$ cat config.mk
export PLATFORM = asap7
export DESIGN_NAME = set_associative_cache_unit
export DESIGN_NICKNAME = d
export VERILOG_FILES = /design/src/rtl/set_associative_cache_unit.sv
export SDC_FILE = /design/constraint.sdc
export NUM_CORES = 2
export LEC_CHECK = 0
export BUFFER_PORTS_ARGS = -buffer_cell BUFx3_ASAP7_75t_R
export CORE_ASPECT_RATIO = 1.4
export CORE_UTILIZATION = 45
export CORNER = BC
export DETAILED_ROUTE_END_ITERATION = 12
export GPL_TIMING_DRIVEN = 0
export PLACE_DENSITY = 0.64
export SYNTH_ARGS = -nofsm -noshare
export SYNTH_HDL_FRONTEND = slang
export SYNTH_SLANG_ARGS = --single-unit
$ cat constraint.sdc
# times in ps, capacitances in fF
create_clock -name clock -period 460 [get_ports clock]
set_clock_uncertainty 10 [all_clocks]
set_input_delay 23 -clock clock [delete_from_list [all_inputs] [get_ports clock]]
set_output_delay 23 -clock clock [all_outputs]
set_load 1 [all_outputs]
$ cat src/rtl/set_associative_cache_unit.sv
// Set-associative tag/state/data store with a CPU port and a snoop port.
// Define LRU_REPLACEMENT_EN for age-based LRU; default build is round-robin.
module set_associative_cache_unit #(
   parameter int TAG_WIDTH      = 8,
   parameter int INDEX_WIDTH    = 2,
   parameter int OFFSET_WIDTH   = 2,
   parameter int DATA_WIDTH     = 32,
   parameter int NUMBER_OF_WAYS = 4,
   parameter int STATE_WIDTH    = 2,
   parameter int INVALID_STATE  = 0
) (
   input  logic                    clock,
   input  logic                    reset,
   input  logic [INDEX_WIDTH-1:0]  cpuIndex,
   input  logic [OFFSET_WIDTH-1:0] cpuOffset,
   input  logic [TAG_WIDTH-1:0]    cpuTagIn,
   input  logic [DATA_WIDTH-1:0]   cpuDataIn,
   input  logic [STATE_WIDTH-1:0]  cpuStateIn,
   input  logic                    cpuWriteTag,
   input  logic                    cpuWriteState,
   input  logic                    cpuWriteData,
   input  logic                    cpuAccess,
   output logic                    cpuHit,
   output logic [TAG_WIDTH-1:0]    cpuTagOut,
   output logic [STATE_WIDTH-1:0]  cpuStateOut,
   output logic [DATA_WIDTH-1:0]   cpuDataOut,
   input  logic [INDEX_WIDTH-1:0]  snoopyIndex,
   input  logic [OFFSET_WIDTH-1:0] snoopyOffset,
   input  logic [TAG_WIDTH-1:0]    snoopyTagIn,
   input  logic [STATE_WIDTH-1:0]  snoopyStateIn,
   input  logic                    snoopyWriteState,
   output logic                    snoopyHit,
   output logic [STATE_WIDTH-1:0]  snoopyStateOut,
   output logic [DATA_WIDTH-1:0]   snoopyDataOut
);

   localparam int SETS  = 1 << INDEX_WIDTH;
   localparam int WORDS = 1 << OFFSET_WIDTH;
   localparam int WAY_W =
      (NUMBER_OF_WAYS > 1) ? $clog2(NUMBER_OF_WAYS) : 1;

   typedef logic [WAY_W-1:0] way_t;

   localparam logic [STATE_WIDTH-1:0] INV =
      STATE_WIDTH'(INVALID_STATE);
   localparam way_t LAST_WAY = way_t'(NUMBER_OF_WAYS - 1);

   logic [TAG_WIDTH-1:0]   tag_q   [SETS][NUMBER_OF_WAYS];
   logic [STATE_WIDTH-1:0] state_q [SETS][NUMBER_OF_WAYS];
   logic [STATE_WIDTH-1:0] state_d [SETS][NUMBER_OF_WAYS];
   logic [DATA_WIDTH-1:0]  data_q  [SETS][NUMBER_OF_WAYS][WORDS];

   logic cpu_hit;
   way_t cpu_hit_way;
   logic inv_found;
   way_t inv_way;
   way_t policy_way;
   way_t victim_way;
   way_t cpu_sel;
   logic snoop_hit;
   way_t snoop_way;
   logic meta_upd;

   // CPU tag match: lowest matching valid way (at most one expected)
   always_comb begin
      cpu_hit     = 1'b0;
      cpu_hit_way = '0;
      for (int w = 0; w < NUMBER_OF_WAYS; w++) begin
         if (!cpu_hit &&
             state_q[cpuIndex][w] != INV &&
             tag_q[cpuIndex][w] == cpuTagIn) begin
            cpu_hit     = 1'b1;
            cpu_hit_way = way_t'(w);
         end
      end
   end

   // Prefer the lowest invalid way as victim before asking the policy
   always_comb begin
      inv_found = 1'b0;
      inv_way   = '0;
      for (int w = 0; w < NUMBER_OF_WAYS; w++) begin
         if (!inv_found && state_q[cpuIndex][w] == INV) begin
            inv_found = 1'b1;
            inv_way   = way_t'(w);
         end
      end
   end

   // Snoop tag match on its own set
   always_comb begin
      snoop_hit = 1'b0;
      snoop_way = '0;
      for (int w = 0; w < NUMBER_OF_WAYS; w++) begin
         if (!snoop_hit &&
             state_q[snoopyIndex][w] != INV &&
             tag_q[snoopyIndex][w] == snoopyTagIn) begin
            snoop_hit = 1'b1;
            snoop_way = way_t'(w);
         end
      end
   end

   assign victim_way = inv_found ? inv_way : policy_way;
   assign cpu_sel    = cpu_hit ? cpu_hit_way : victim_way;
   assign meta_upd   = cpuAccess | cpuWriteTag;

   assign cpuHit      = cpu_hit;
   assign cpuTagOut   = tag_q[cpuIndex][cpu_sel];
   assign cpuStateOut = state_q[cpuIndex][cpu_sel];
   assign cpuDataOut  = data_q[cpuIndex][cpu_sel][cpuOffset];

   assign snoopyHit      = snoop_hit;
   assign snoopyStateOut =
      snoop_hit ? state_q[snoopyIndex][snoop_way] : INV;
   assign snoopyDataOut  =
      snoop_hit ? data_q[snoopyIndex][snoop_way][snoopyOffset]
                : '0;

   // Next state: CPU write first, snoop write last so it wins a clash
   always_comb begin
      state_d = state_q;
      if (cpuWriteState)
         state_d[cpuIndex][cpu_sel] = cpuStateIn;
      if (snoopyWriteState && snoop_hit)
         state_d[snoopyIndex][snoop_way] = snoopyStateIn;
   end

   // Coherence state: reset invalidates every line
   always_ff @(posedge clock) begin
      if (reset) begin
         for (int s = 0; s < SETS; s++)
            for (int w = 0; w < NUMBER_OF_WAYS; w++)
               state_q[s][w] <= INV;
      end else begin
         state_q <= state_d;
      end
   end

   // Tags survive reset; a write in the reset cycle is dropped
   always_ff @(posedge clock) begin
      if (!reset && cpuWriteTag)
         tag_q[cpuIndex][cpu_sel] <= cpuTagIn;
   end

   // Data words survive reset; a write in the reset cycle is dropped
   always_ff @(posedge clock) begin
      if (!reset && cpuWriteData)
         data_q[cpuIndex][cpu_sel][cpuOffset] <= cpuDataIn;
   end

`ifdef LRU_REPLACEMENT_EN

   way_t age_q [SETS][NUMBER_OF_WAYS];
   way_t age_d [SETS][NUMBER_OF_WAYS];
   way_t old_age;

   // Oldest way (age NUMBER_OF_WAYS-1) is the policy choice
   always_comb begin
      policy_way = '0;
      for (int w = 0; w < NUMBER_OF_WAYS; w++) begin
         if (age_q[cpuIndex][w] == LAST_WAY)
            policy_way = way_t'(w);
      end
   end

   // Touched way becomes youngest; younger ways age by one
   always_comb begin
      age_d   = age_q;
      old_age = age_q[cpuIndex][cpu_sel];
      if (meta_upd) begin
         for (int w = 0; w < NUMBER_OF_WAYS; w++) begin
            if (way_t'(w) == cpu_sel)
               age_d[cpuIndex][w] = '0;
            else if (age_q[cpuIndex][w] < old_age)
               age_d[cpuIndex][w] = age_q[cpuIndex][w] + 1'b1;
         end
      end
   end

   // Age registers: reset age equals way number
   always_ff @(posedge clock) begin
      if (reset) begin
         for (int s = 0; s < SETS; s++)
            for (int w = 0; w < NUMBER_OF_WAYS; w++)
               age_q[s][w] <= way_t'(w);
      end else begin
         age_q <= age_d;
      end
   end

`else

   way_t rr_q [SETS];
   way_t rr_d [SETS];

   assign policy_way = rr_q[cpuIndex];

   // Pointer moves only when a tag is allocated on a miss
   always_comb begin
      rr_d = rr_q;
      if (meta_upd && cpuWriteTag && !cpu_hit)
         rr_d[cpuIndex] = (rr_q[cpuIndex] == LAST_WAY)
                          ? '0 : rr_q[cpuIndex] + 1'b1;
   end

   // Round-robin pointers: reset to way 0
   always_ff @(posedge clock) begin
      if (reset) begin
         for (int s = 0; s < SETS; s++)
            rr_q[s] <= '0;
      end else begin
         rr_q <= rr_d;
      end
   end

`endif

endmodule

$ cat asap7_excerpts/config.mk
# From asap7/config.mk (excerpt)
# A value set with ?= is a default, which the design's own settings replace.
export DONT_USE_CELLS          = *x1p*_ASAP7* *xp*_ASAP7*
export DONT_USE_CELLS          += SDF* ICG*
export PLACE_DENSITY ?= 0.60
export MIN_ROUTING_LAYER       ?= M2
export MIN_CLK_ROUTING_LAYER   ?= M4
export MAX_ROUTING_LAYER       ?= M7
$ cat asap7_excerpts/tech.lef
# From asap7/lef/asap7_tech_1x_201209.lef (excerpt)
LAYER M1
  TYPE ROUTING ;
  DIRECTION VERTICAL ;
  PITCH 0.036 ;
  WIDTH 0.018 ;
END M1
LAYER M2
  TYPE ROUTING ;
  DIRECTION HORIZONTAL ;
  WIDTH 0.018 ;
  PITCH 0.045 0.036 ;
END M2
LAYER M3
  TYPE ROUTING ;
  DIRECTION VERTICAL ;
  PITCH 0.036 ;
  WIDTH 0.018 ;
END M3
LAYER M4
  TYPE ROUTING ;
  DIRECTION HORIZONTAL ;
  PITCH 0.048 ;
  WIDTH 0.024 ;
END M4
LAYER M5
  TYPE ROUTING ;
  DIRECTION VERTICAL ;
  PITCH 0.048 ;
  WIDTH 0.024 ;
END M5
LAYER M6
  TYPE ROUTING ;
  DIRECTION HORIZONTAL ;
  PITCH 0.064 ;
  WIDTH 0.032 ;
END M6
LAYER M7
  TYPE ROUTING ;
  DIRECTION VERTICAL ;
  PITCH 0.064 ;
  WIDTH 0.032 ;
  TYPE ROUTING ;
  DIRECTION VERTICAL ;
END M7
# From asap7/lef/asap7sc7p5t_28_R_1x_220121a.lef (excerpt)
SITE asap7sc7p5t
  CLASS CORE ;
  SIZE 0.054 BY 0.270 ;
END asap7sc7p5t
$ cat asap7_excerpts/setRC.tcl
# From asap7/setRC.tcl (excerpt)
# Resistance in kohm and capacitance in fF, per um of wire. Final timing uses extracted values instead.
set_layer_rc -layer M2 -resistance 4.62311E-02 -capacitance 1.84542E-01
set_layer_rc -layer M3 -resistance 3.63251E-02 -capacitance 1.53955E-01
set_layer_rc -layer M4 -resistance 2.03083E-02 -capacitance 1.89434E-01
set_layer_rc -layer M5 -resistance 1.93005E-02 -capacitance 1.71593E-01
set_layer_rc -layer M6 -resistance 1.18619E-02 -capacitance 1.76146E-01
set_layer_rc -layer M7 -resistance 1.25311E-02 -capacitance 1.47030E-01
set_wire_rc -signal -resistance 3.23151E-02 -capacitance 1.73323E-01
set_wire_rc -clock -resistance 5.13971E-02 -capacitance 1.44549E-01
$ cat asap7_excerpts/cells.lib
/* Excerpt of the cell library that the flow read, with its values unchanged. It holds, for a
   selection of cell families, the type with the most instances after synthesis. Some cells of the
   worst setup path after synthesis are included. Delay tables are given for some arcs of that path,
   cut to the rows and columns near its slews and loads. Of an arc's conditions, only those that set
   its delay on the path are kept. All files have the units and conditions of the first. Other
   cells, attributes and tables are omitted. */
/* asap7/lib/NLDM/asap7sc7p5t_AO_RVT_FF_nldm_211120.lib.gz */
library (asap7sc7p5t_AO_RVT_FF_nldm_211120) {
  delay_model : table_lookup;
  capacitive_load_unit (1,ff);
  leakage_power_unit : "1pW";
  time_unit : "1ps";
  voltage_unit : "1V";
  nom_temperature : 0;
  nom_voltage : 0.77;
  operating_conditions (PVT_0P77V_0C) {
    process : 1;
    temperature : 0;
    voltage : 0.77;
  }
  lu_table_template (delay_template_7x7_x1) {
    variable_1 : input_net_transition;
    variable_2 : total_output_net_capacitance;
  }
  cell (AO21x1_ASAP7_75t_R) {
    area : 0.08748;
    leakage_power () {
      value : 82.0151;
    }
    pin (Y) {
      direction : output;
      function : "(A1 * A2) + (B)";
    }
    pin (A1) {
      direction : input;
      capacitance : 0.620008;
      rise_capacitance : 0.620008;
      fall_capacitance : 0.611597;
    }
    pin (A2) {
      direction : input;
      capacitance : 0.634173;
      rise_capacitance : 0.634173;
      fall_capacitance : 0.634001;
    }
    pin (B) {
      direction : input;
      capacitance : 0.634463;
      rise_capacitance : 0.626818;
      fall_capacitance : 0.634463;
    }
  }
  cell (AO222x2_ASAP7_75t_R) {
    area : 0.17496;
    pin (Y) {
      direction : output;
      function : "(A1 * A2) + (B1 * B2) + (C1 * C2)";
      timing () {
        related_pin : "C2";
        timing_sense : positive_unate;
        timing_type : combinational;
        when : "(A1 * !A2 * B1 * !B2 * C1)";
        cell_fall (delay_template_7x7_x1) {
          index_1 ("5, 10, 20, 40");
          index_2 ("1.44, 2.88");
          values ( \
            "29.0092, 32.1566", \
            "30.2779, 33.4223", \
            "32.9546, 36.1021", \
            "39.0066, 42.1605" \
          );
        }
      }
    }
    pin (A1) {
      direction : input;
      capacitance : 0.612009;
      rise_capacitance : 0.604263;
      fall_capacitance : 0.612009;
    }
    pin (A2) {
      direction : input;
      capacitance : 0.577875;
      rise_capacitance : 0.577875;
      fall_capacitance : 0.577731;
    }
    pin (B1) {
      direction : input;
      capacitance : 0.608173;
      rise_capacitance : 0.601094;
      fall_capacitance : 0.608173;
    }
    pin (B2) {
      direction : input;
      capacitance : 0.561761;
      rise_capacitance : 0.561761;
      fall_capacitance : 0.56087;
    }
    pin (C1) {
      direction : input;
      capacitance : 0.652363;
      rise_capacitance : 0.652363;
      fall_capacitance : 0.652259;
    }
    pin (C2) {
      direction : input;
      capacitance : 0.609353;
      rise_capacitance : 0.609353;
      fall_capacitance : 0.602179;
    }
  }
}
/* asap7/lib/NLDM/asap7sc7p5t_INVBUF_RVT_FF_nldm_220122.lib.gz */
library (asap7sc7p5t_INVBUF_RVT_FF_nldm_211120) {
  lu_table_template (delay_template_7x7_x1) {
    variable_1 : input_net_transition;
    variable_2 : total_output_net_capacitance;
  }
  cell (BUFx3_ASAP7_75t_R) {
    area : 0.08748;
    pin (Y) {
      direction : output;
      function : "A";
      timing () {
        related_pin : "A";
        timing_sense : positive_unate;
        timing_type : combinational;
        cell_rise (delay_template_7x7_x1) {
          index_1 ("5, 10, 20, 40");
          index_2 ("2.88, 5.76, 11.52");
          values ( \
            "13.2707, 16.1685, 21.4832", \
            "14.7776, 17.6644, 22.9715", \
            "17.495, 20.3944, 25.6585", \
            "21.1285, 24.0605, 29.4169" \
          );
        }
      }
    }
    pin (A) {
      direction : input;
      capacitance : 0.693513;
      rise_capacitance : 0.693366;
      fall_capacitance : 0.693513;
    }
  }
}
/* asap7/lib/NLDM/asap7sc7p5t_OA_RVT_FF_nldm_211120.lib.gz */
library (asap7sc7p5t_OA_RVT_FF_nldm_211120) {
  cell (OA211x2_ASAP7_75t_R) {
    area : 0.11664;
    leakage_power () {
      value : 109.87;
    }
    pin (Y) {
      direction : output;
      function : "(A1 * B * C) + (A2 * B * C)";
    }
    pin (A1) {
      direction : input;
      capacitance : 0.541166;
      rise_capacitance : 0.536639;
      fall_capacitance : 0.541166;
    }
    pin (A2) {
      direction : input;
      capacitance : 0.570419;
      rise_capacitance : 0.570067;
      fall_capacitance : 0.570419;
    }
    pin (B) {
      direction : input;
      capacitance : 0.437017;
      rise_capacitance : 0.437017;
      fall_capacitance : 0.430291;
    }
    pin (C) {
      direction : input;
      capacitance : 0.447261;
      rise_capacitance : 0.447261;
      fall_capacitance : 0.439142;
    }
  }
}
/* asap7/lib/NLDM/asap7sc7p5t_SIMPLE_RVT_FF_nldm_211120.lib.gz */
library (asap7sc7p5t_SIMPLE_RVT_FF_nldm_250407) {
  lu_table_template (delay_template_7x7) {
    variable_1 : input_net_transition;
    variable_2 : total_output_net_capacitance;
  }
  cell (NAND2x1_ASAP7_75t_R) {
    area : 0.08748;
    cell_leakage_power : 73.0228;
    leakage_power () {
      value : 73.0228;
    }
    pin (Y) {
      direction : output;
      function : "(!A) + (!B)";
      timing () {
        related_pin : "B";
        timing_sense : negative_unate;
        timing_type : combinational;
        cell_fall (delay_template_7x7) {
          index_1 ("10, 20, 40");
          index_2 ("0.72, 1.44");
          values ( \
            "6.2146, 8.04685", \
            "7.52647, 9.95867", \
            "9.01385, 12.2779" \
          );
        }
      }
    }
    pin (A) {
      direction : input;
      capacitance : 1.07898;
      rise_capacitance : 1.07898;
      fall_capacitance : 1.04531;
    }
    pin (B) {
      direction : input;
      capacitance : 1.08055;
      rise_capacitance : 1.07894;
      fall_capacitance : 1.08055;
    }
  }
  cell (NOR2x1_ASAP7_75t_R) {
    area : 0.08748;
    cell_leakage_power : 45.8729;
    leakage_power () {
      value : 45.8729;
    }
    pin (Y) {
      direction : output;
      function : "(!A * !B)";
    }
    pin (A) {
      direction : input;
      capacitance : 1.08944;
      rise_capacitance : 1.05275;
      fall_capacitance : 1.08944;
    }
    pin (B) {
      direction : input;
      capacitance : 1.10419;
      rise_capacitance : 1.10419;
      fall_capacitance : 1.10223;
    }
  }
  cell (OR3x1_ASAP7_75t_R) {
    area : 0.08748;
    pin (Y) {
      direction : output;
      function : "(A) + (B) + (C)";
      timing () {
        related_pin : "B";
        timing_sense : positive_unate;
        timing_type : combinational;
        cell_fall (delay_template_7x7) {
          index_1 ("5, 10, 20, 40");
          index_2 ("1.44, 2.88");
          values ( \
            "21.7814, 26.0397", \
            "22.8326, 27.0857", \
            "25.0305, 29.2927", \
            "28.6273, 33.0291" \
          );
        }
      }
    }
    pin (A) {
      direction : input;
      capacitance : 0.653695;
      rise_capacitance : 0.653695;
      fall_capacitance : 0.652467;
    }
    pin (B) {
      direction : input;
      capacitance : 0.613187;
      rise_capacitance : 0.60146;
      fall_capacitance : 0.613187;
    }
    pin (C) {
      direction : input;
      capacitance : 0.646268;
      rise_capacitance : 0.633163;
      fall_capacitance : 0.646268;
    }
  }
}
/* asap7/lib/NLDM/asap7sc7p5t_SEQ_RVT_FF_nldm_220123.lib */
library (asap7sc7p5t_SEQ_RVT_FF_nldm_220123) {
  cell (DFFHQNx1_ASAP7_75t_R) {
    area : 0.2916;
    leakage_power () {
      value : 150.698;
    }
    pin (QN) {
      direction : output;
      function : "IQN";
    }
    pin (CLK) {
      direction : input;
      capacitance : 0.52201;
      rise_capacitance : 0.517449;
      fall_capacitance : 0.52201;
    }
    pin (D) {
      direction : input;
      capacitance : 0.62135;
      rise_capacitance : 0.62135;
      fall_capacitance : 0.619256;
    }
    ff (IQN,IQNN) {
      clocked_on : "CLK";
      next_state : "!D";
    }
  }
}
# ---- Yosys cells after proc, flatten, opt, wreduce, memory -nomap -nowiden
# Memory sizes are Yosys's and may differ from the RTL's.
# Cells that the tools add are included.
dict set report totals {
  regBits 40
  latchBits 0
  ramBits 2176
  romBits 0
  in_bits 67
  out_inout_bits 78
  word_cells 181
  mem_count 2
}
dict set report classes {
  n_addsub 1
  multipliers 0
  div 0
  order_cmp 11
  n_eq_ne 9
  shift 0
  muxes 81
  n_bitwise 7
  reduce_logical 50
}
# memory depth width read_ports rd_ports_with_merged_regs wr line
set memory_table {}
lappend memory_table {data_q 4 512 2 0 1 51} ;# logic [DATA_WIDTH-1:0] data_q [SETS][NUMBER_OF_WAYS][WORDS];
lappend memory_table {tag_q 4 32 2 0 1 48} ;# logic [TAG_WIDTH-1:0] tag_q [SETS][NUMBER_OF_WAYS];
# operator n
set op_table {}
lappend op_table {{$mux W128} 5}
lappend op_table {{$bmux W128 S2} 2}
lappend op_table {{$mux W512} 1}
lappend op_table {{$mux W32} 9}
lappend op_table {{$demux W128 S2} 1}
lappend op_table {{$bmux W32 S2} 2}
lappend op_table {{$mux W8} 9}
lappend op_table {{$bwmux W32} 2}
lappend op_table {{$demux W32 S2} 1}
lappend op_table {{$eq A8 B8 Y1} 8}
lappend op_table {{$bmux W8 S2} 3}
lappend op_table {{$demux W8 S2} 3}
lappend op_table {{$mux W2} 19}
lappend op_table {{$logic_and A1 B1 Y1} 27}
lappend op_table {{$ge A3 B3 Y1 const B} 6}
lappend op_table {{$not A2 Y3} 6}
lappend op_table {{$mux W1} 17}
lappend op_table {{$reduce_bool A2 Y1} 8}
lappend op_table {{$lt A3 B1 Y1 const B} 5}
lappend op_table {{$bmux W2 S2} 3}
lappend op_table {{$demux W2 S2} 3}
lappend op_table {{$logic_not A1 Y1} 11}
lappend op_table {{$bwmux W8} 1}
lappend op_table {{$logic_not A2 Y1} 4}
lappend op_table {{other kinds (3)} 3}

# ---- Depth between registers and ports, before layout
dict set report logic_depth {
  depth_word 31
  depth_mapped 17
}

# ---- Worst setup path after synthesis
# OpenSTA, ideal clock, no wires.
dict set report synth_path {
  path_kind {input-to-output}
  start {input port cpuIndex[1]}
  end {output port cpuDataOut[12]}
  arrival_ps 343.8
  path_slack_ps 83.2
  path_stages 15
  path_buffers 5
  cell_sequence {BUFx6f BUFx6f NAND2x1 OA211x2 OR3x1 AO222x2 OR5x1 OA211x2 BUFx4f NOR2x2 BUFx4f BUFx3 AOI211x1 AO221x1 OR4x1}
}
dict set report synth_between {
  elab_chain_len 27
  word_cells_on_any_way 60
  cone_classes {eq/ne (4); mux (28); bitwise (2); reduce/logical (24); memory (2)}
}
# item line
set synth_rtl {}
lappend synth_rtl {{from (decl)} 14} ;# input logic [INDEX_WIDTH-1:0] cpuIndex,
lappend synth_rtl {{$not A2 Y3 (implied by the code)} {70, 83, 197}}
lappend synth_rtl {{$bmux W8 S2} {70, 83}}
lappend synth_rtl {{$mux W8 (implied by the code) (2 in series)} {70, 83}}
lappend synth_rtl {{$reduce_bool A2 Y1} 70} ;# state_q[cpuIndex][w] != INV &&
lappend synth_rtl {{$logic_and A1 B1 Y1} 70}
lappend synth_rtl {{$mux W1} 69} ;# if (!cpu_hit &&
lappend synth_rtl {{$logic_not A1 Y1} 69}
lappend synth_rtl {{$logic_and A1 B1 Y1} 69}
lappend synth_rtl {{[8 not listed]} --}
lappend synth_rtl {{$logic_and A1 B1 Y1} 70}
lappend synth_rtl {{$mux W2 or $mux W1 (tied branches)} 69}
lappend synth_rtl {{$mux W2} 105} ;# assign cpu_sel = cpu_hit ? cpu_hit_way : victim_way;
lappend synth_rtl {{$not A2 Y3 (implied by the code)} 111} ;# assign cpuDataOut = data_q[cpuIndex][cpu_sel][cpuOffset];
lappend synth_rtl {{$bmux W128 S2 *} 111}
lappend synth_rtl {{$mux W128 (implied by the code) * (2 in series)} 111}
lappend synth_rtl {{$bmux W32 S2 *} 111}
lappend synth_rtl {{$mux W32 (implied by the code) * (2 in series)} 111}
lappend synth_rtl {{to (decl)} 26} ;# output logic [DATA_WIDTH-1:0] cpuDataOut,
# Mark *: on every way between the ends. The rest lies on a longest branch, timed or not. The select of a mux whose other input is x is not followed.

# ---- Worst setup path after layout
dict set report layout_path {
  start {input port snoopyIndex[0]}
  end {output port snoopyDataOut[13]}
}
dict set report layout_between {
  elab_chain_len 27
  word_cells_on_any_way 39
  cone_classes {eq/ne (4); mux (17); bitwise (2); reduce/logical (14); memory (2)}
}
# item line
set layout_rtl {}
lappend layout_rtl {{from (decl)} 27} ;# input logic [INDEX_WIDTH-1:0] snoopyIndex,
lappend layout_rtl {{$not A2 Y3 (implied by the code)} 96} ;# state_q[snoopyIndex][w] != INV &&
lappend layout_rtl {{$bmux W8 S2} 96}
lappend layout_rtl {{$mux W8 (implied by the code) (2 in series)} 96}
lappend layout_rtl {{$reduce_bool A2 Y1} 96}
lappend layout_rtl {{$logic_and A1 B1 Y1} 96}
lappend layout_rtl {{$mux W1} 95} ;# if (!snoop_hit &&
lappend layout_rtl {{$logic_not A1 Y1} 95}
lappend layout_rtl {{$logic_and A1 B1 Y1} 95}
lappend layout_rtl {{[8 not listed]} --}
lappend layout_rtl {{$logic_and A1 B1 Y1} 96}
lappend layout_rtl {{$mux W2} 95}
lappend layout_rtl {{$not A2 Y3 (implied by the code)} 117} ;# snoop_hit ? data_q[snoopyIndex][snoop_way][snoopyOffset]
lappend layout_rtl {{$bmux W128 S2} 117}
lappend layout_rtl {{$mux W128 (implied by the code) (2 in series)} 117}
lappend layout_rtl {{$bmux W32 S2} 117}
lappend layout_rtl {{$mux W32 (implied by the code) (2 in series)} 117}
lappend layout_rtl {{$mux W32 *} 117}
lappend layout_rtl {{to (decl)} 34} ;# output logic [DATA_WIDTH-1:0] snoopyDataOut
# Marks and branches as above.

# ---- The excerpt's cells in the synthesized netlist
# cell n total_area_um2
set synth_cell_usage {}
lappend synth_cell_usage {NAND2x1 2683 234.709}
lappend synth_cell_usage {DFFHQNx1 2216 646.186}
lappend synth_cell_usage {AO21x1 2140 187.207}
lappend synth_cell_usage {OA211x2 1754 204.587}
lappend synth_cell_usage {NOR2x1 1587 138.831}
lappend synth_cell_usage {OR3x1 225 19.683}
lappend synth_cell_usage {BUFx3 206 18.021}
lappend synth_cell_usage {AO222x2 3 0.525}
lappend synth_cell_usage {{types not in the excerpt (33)} 5491 475.614}
lappend synth_cell_usage {{all cells} 16305 1925.362}

# ---- Cell delays on the worst setup path before layout
# OpenSTA, ideal clock, no wires.
dict set report synth_launch {
  path_kind {input-to-output}
  input_arrival_ps 23.0
}
# cell arc edge_in_out in_slew_ps output_load_fF arc_delay_ps
set synth_arcs {}
lappend synth_arcs {BUFx6f {A -> Y} {rise -> rise} 0.0 8.01 12.5}
lappend synth_arcs {BUFx6f {A -> Y} {rise -> rise} 11.3 6.77 15.3}
lappend synth_arcs {NAND2x1 {B -> Y} {rise -> fall} 10.2 0.43 5.5}
lappend synth_arcs {OA211x2 {B -> Y} {fall -> fall} 7.6 2.41 28.3}
lappend synth_arcs {OR3x1 {B -> Y} {fall -> fall} 13.7 1.55 24.0}
lappend synth_arcs {AO222x2 {C2 -> Y} {fall -> fall} 12.7 0.52 29.0}
lappend synth_arcs {OR5x1 {D -> Y} {fall -> fall} 8.9 2.95 40.3}
lappend synth_arcs {OA211x2 {B -> Y} {fall -> fall} 23.0 1.09 30.6}
lappend synth_arcs {BUFx4f {A -> Y} {fall -> fall} 10.4 5.57 16.7}
lappend synth_arcs {NOR2x2 {A -> Y} {fall -> rise} 10.3 6.23 14.5}
lappend synth_arcs {BUFx4f {A -> Y} {rise -> rise} 22.5 6.23 19.6}
lappend synth_arcs {BUFx3 {A -> Y} {rise -> rise} 12.8 9.07 21.5}
lappend synth_arcs {AOI211x1 {A1 -> Y} {rise -> fall} 21.2 0.53 13.3}
lappend synth_arcs {AO221x1 {C -> Y} {fall -> fall} 16.5 0.61 23.2}
lappend synth_arcs {OR4x1 {C -> Y} {fall -> fall} 8.3 1.00 26.7}
dict set report synth_capture {
  arrival_ps 343.8
  t_required_ps 427.0
  path_slack_ps 83.2
}

==> run_results.csv <==
group,metric,value,unit
clock_network,clkLatencyLatePin,113,ps
power_and_ir_drop,switching_share,33.8,%
critical_path,crit_start,"snoopyIndex[0]",
global_route,grt_overflow,0,
final_layout,n_antenna_cell,0,
clock_network,clockBufferDepth,3,
status,status,"complete, but fails checks",
power_and_ir_drop,pwr-share-clk,28.0,%
critical_path,cp_data_required_time,427,ps
critical_path,r2r-start,"tag_q[3][16]",
placement,place_area,1960,µm²
critical_path,timing.rr.end,"data_q[1][469]",
clock_network,cts_htree_levels,3,
routing,drt_first_pass_iters,6,
floorplan,core,4270,µm²
sta,slew_headroom,17.4,%
yosys,yosysWarningCount,1,
final_layout,finalNonFillerCells,18000,
hold_path,hold_path_depth,6,
floorplan,die_height,79.4,µm
sta,period_needed,583,ps
critical_path,critPathArrivalTime,550,ps
floorplan,start_util,45.1,%
final_layout,drive_above_1_share,36.6,%
sta,hold_violations,0,
critical_path,crit_path_end,"snoopyDataOut[13]",
power_and_ir_drop,p_total,0.0255,W
floorplan,io_pins,145,
final_layout,final_cell_area,2080,µm²
placement,globalplace.congestion,0.971,
clock_network,cts_buffers,108,
critical_path,crit_path_start_kind,"input pin",
yosys,synth_area_leaders,"DFFHQNx1 34%, NAND2x1 12%, OA211x2 11%, AO21x1 9.7%, OA21x2 7.9%",
placement,dp_cells,17300,
final_layout,nets,17100,
routing,wl,131000,µm
yosys,synth.top_cell.area_share,33.6,%
routing,vias,200000,
yosys,synth_cells,16300,
yosys,synth_most_common_cell,"NAND2x1",
sta,fin_crit_sh,127,%
power_and_ir_drop,pwr_density_cell,12200,nW/µm²
run,drv_cap,0,
floorplan,fp.dieW,57.3,µm
routing,drc_errors,0,
yosys,synth_nets,16400,
sta,setup_viol,324,
sta,rsz0062_at_grt,"true",
critical_path,rr_worst_depth,17,
routing,dr.first_iter.drc_count,7120,
sta,fmax,1.72,GHz
status,violations,"negative setup slack",
sta,hold_slack,16.0,ps
clock_network,clock-root-buffer,"BUFx16f",
global_route,grt_pass1_wl,156000,µm
sta,final-max-slew-violation-count,0,
final_layout,area_growth_syn_to_layout,8.18,%
routing,post_drt_wl_per_cell,7.28,µm
sta,setup_ws,-123,ps
power_and_ir_drop,combPwrFrac,30.8,%
critical_path,crit_type,"in2out",
sta,tightest_slew,264,ps
yosys,synth-seq-cells,2216,
yosys,synth_ff_type,"DFFHQNx1",
yosys,yosysTopAreaCell,"DFFHQNx1",
final_layout,post-route-util,48.8,%
yosys,ys_seq_area_share,33.6,%
routing,vias_per_cell,11.1,
power_and_ir_drop,vdd_ir_drop_max,0.00662,V
yosys,synth_area,1930,µm²
yosys,netlist_top_cells_count,"2683 x NAND2x1, 2216 x DFFHQNx1, 2140 x AO21x1",
power_and_ir_drop,intPower,0.0169,W
floorplan,die_area,4550,µm²
power_and_ir_drop,p_sw,0.00860,W
critical_path,cp_max_fo,10,
global_route,grt_pass1_vias,147000,
power_and_ir_drop,p_leak,1380,nW
yosys,synthArstFlopShare,0,%
clock_network,cts_tree,"done",
critical_path,worstSetupEndpointType,"primary output",
placement,io_buffers,104,
routing,drt.antenna.violating_nets,0,
critical_path,r2r_setup_slack,-13,ps
yosys,syn_avg_cell_area,0.118,µm²
clock_network,clock_sinks,2216,
placement,post-dp-hpwl,96400,µm
yosys,synth_cell_types,41,
power_and_ir_drop,seq_power_share,41.2,%
global_route,grt_usage,32.7,%
floorplan,std_cell_rows,286,
clock_network,clk_pin_slew_worst_paths,18,ps
hold_path,hp-class,"in2reg",
global_route,grt_max_degree,30,
## cell type report
cell class	instances	area [µm²]
flip-flops and latches	2216	646
plain buffers	1724	140
fillers	22900	2180
clock buffers	152	59.7
inverters	1179	51.6
repair buffers	633	52.5
clock inverters	52	8.53
multi-input cells	11200	1100
well taps	860	25.1
## critical path, stage by stage
cell	delay (ps)
BUFx3	11
BUFx2	24
BUFx2	32
BUFx2	38
BUFx2	38
BUFx2	37
BUFx2	51
BUFx2	58
AO21x1	44
AO32x1	40
OR4x1	36
AO21x2	25
BUFx3	16
## state kept, by name (all words and copies together), names as in the netlist
register and cells:
rr_q 8, tag_q 128, data_q 2048, state_q 32
## power groups by stage
stage | clock [W] | combinational, W | sequential (W)
3_5_place_dp | 0 | 0.00710 | 0.0107
2_1_floorplan | 0 | 0.00528 | 0.0106
6_report | 0.00713 | 0.00786 | 0.0105
3_3_place_gp | 0 | 0.00707 | 0.0107
5_1_grt | 0.00713 | 0.00769 | 0.0105
4_1_cts | 0.00694 | 0.00737 | 0.0105
## layout by cell type (no fill, tap or decap), types with 20 or more instances in the layout
cell type,synthesis,layout
AO21x1,2140,2130
AO221x2,0,38
AOI22x1,20,20
DFFHQNx1,2216,2212
BUFx12f,0,36
OR4x1,98,88
AO22x2,0,48
OR3x1,225,205
AND3x1,52,50
OR2x2,31,29
AO32x1,125,108
AND4x1,181,180
AOI211x1,109,109
OAI21x1,35,35
BUFx6f,38,87
XNOR2x2,30,30
OA211x2,1754,1754
BUFx3,206,441
BUFx2,1466,1761
NOR2x1,1587,1585
INVx1,1178,1174
AND2x2,176,170
BUFx4f,16,40
NAND2x1,2683,2682
BUFx24,0,126
AO221x1,130,92
AOI21x1,135,135
OR3x2,0,20
OA21x2,1493,1493
## timing repair
action,in CTS,in global routing
pin swaps,147,72
setup buffers,83,30
hold endpoints to repair,1707,0
gates resized for setup,406,92
gates cloned,11,2
endpoints found under the setup margin,86,98
hold buffers,406,0
## worst min-delay path by stage
stage,startpoint,slack [ps],to
floorplan,reset,8,state_q[19]
global placement,reset,23,state_q[19]
detailed placement,reset,24,state_q[19]
CTS,cpuDataIn[8],0.1,data_q[0][488]
global route,cpuDataIn[15],7,data_q[0][463]
finish,cpuDataIn[15],16,data_q[0][463]
## metrics by stage
step	worst slack (ps)	TNS [ps]
6_report	-123	-8797
5_1_grt	-106	-6778
4_1_cts	-110	-7445
3_5_place_dp	-124	-29224
3_3_place_gp	-123	-29696
2_1_floorplan	83.2	0
## logic make-up (layout without fill, tap and decap cells)
family                    Yosys count  count (layout)  share of synthesized area (%)
and+or+nand+nor                  5067            5068                           23.3
DFF                              2216            2216                           33.6
buffers and inverters            2908            3740                           9.57
xor gates and xnor gates           32              32                          0.267
AOI/OAI and AO/OA                6082            6082                           33.3
## layer usage
layer  track usage [%]  wire (µm)  vias up  share of wire [%]
M2                45.6      25400   104000                 19
M5                37.3      25300     1589                 19
M3                54.0      49500    27700                 38
M6                2.38       2180      490                1.7
M1                   -          -    57100                  -
M7                6.11       3200        -                2.4
M4                23.5      25400     8908                 19
Power figures use the tool's default switching activity.
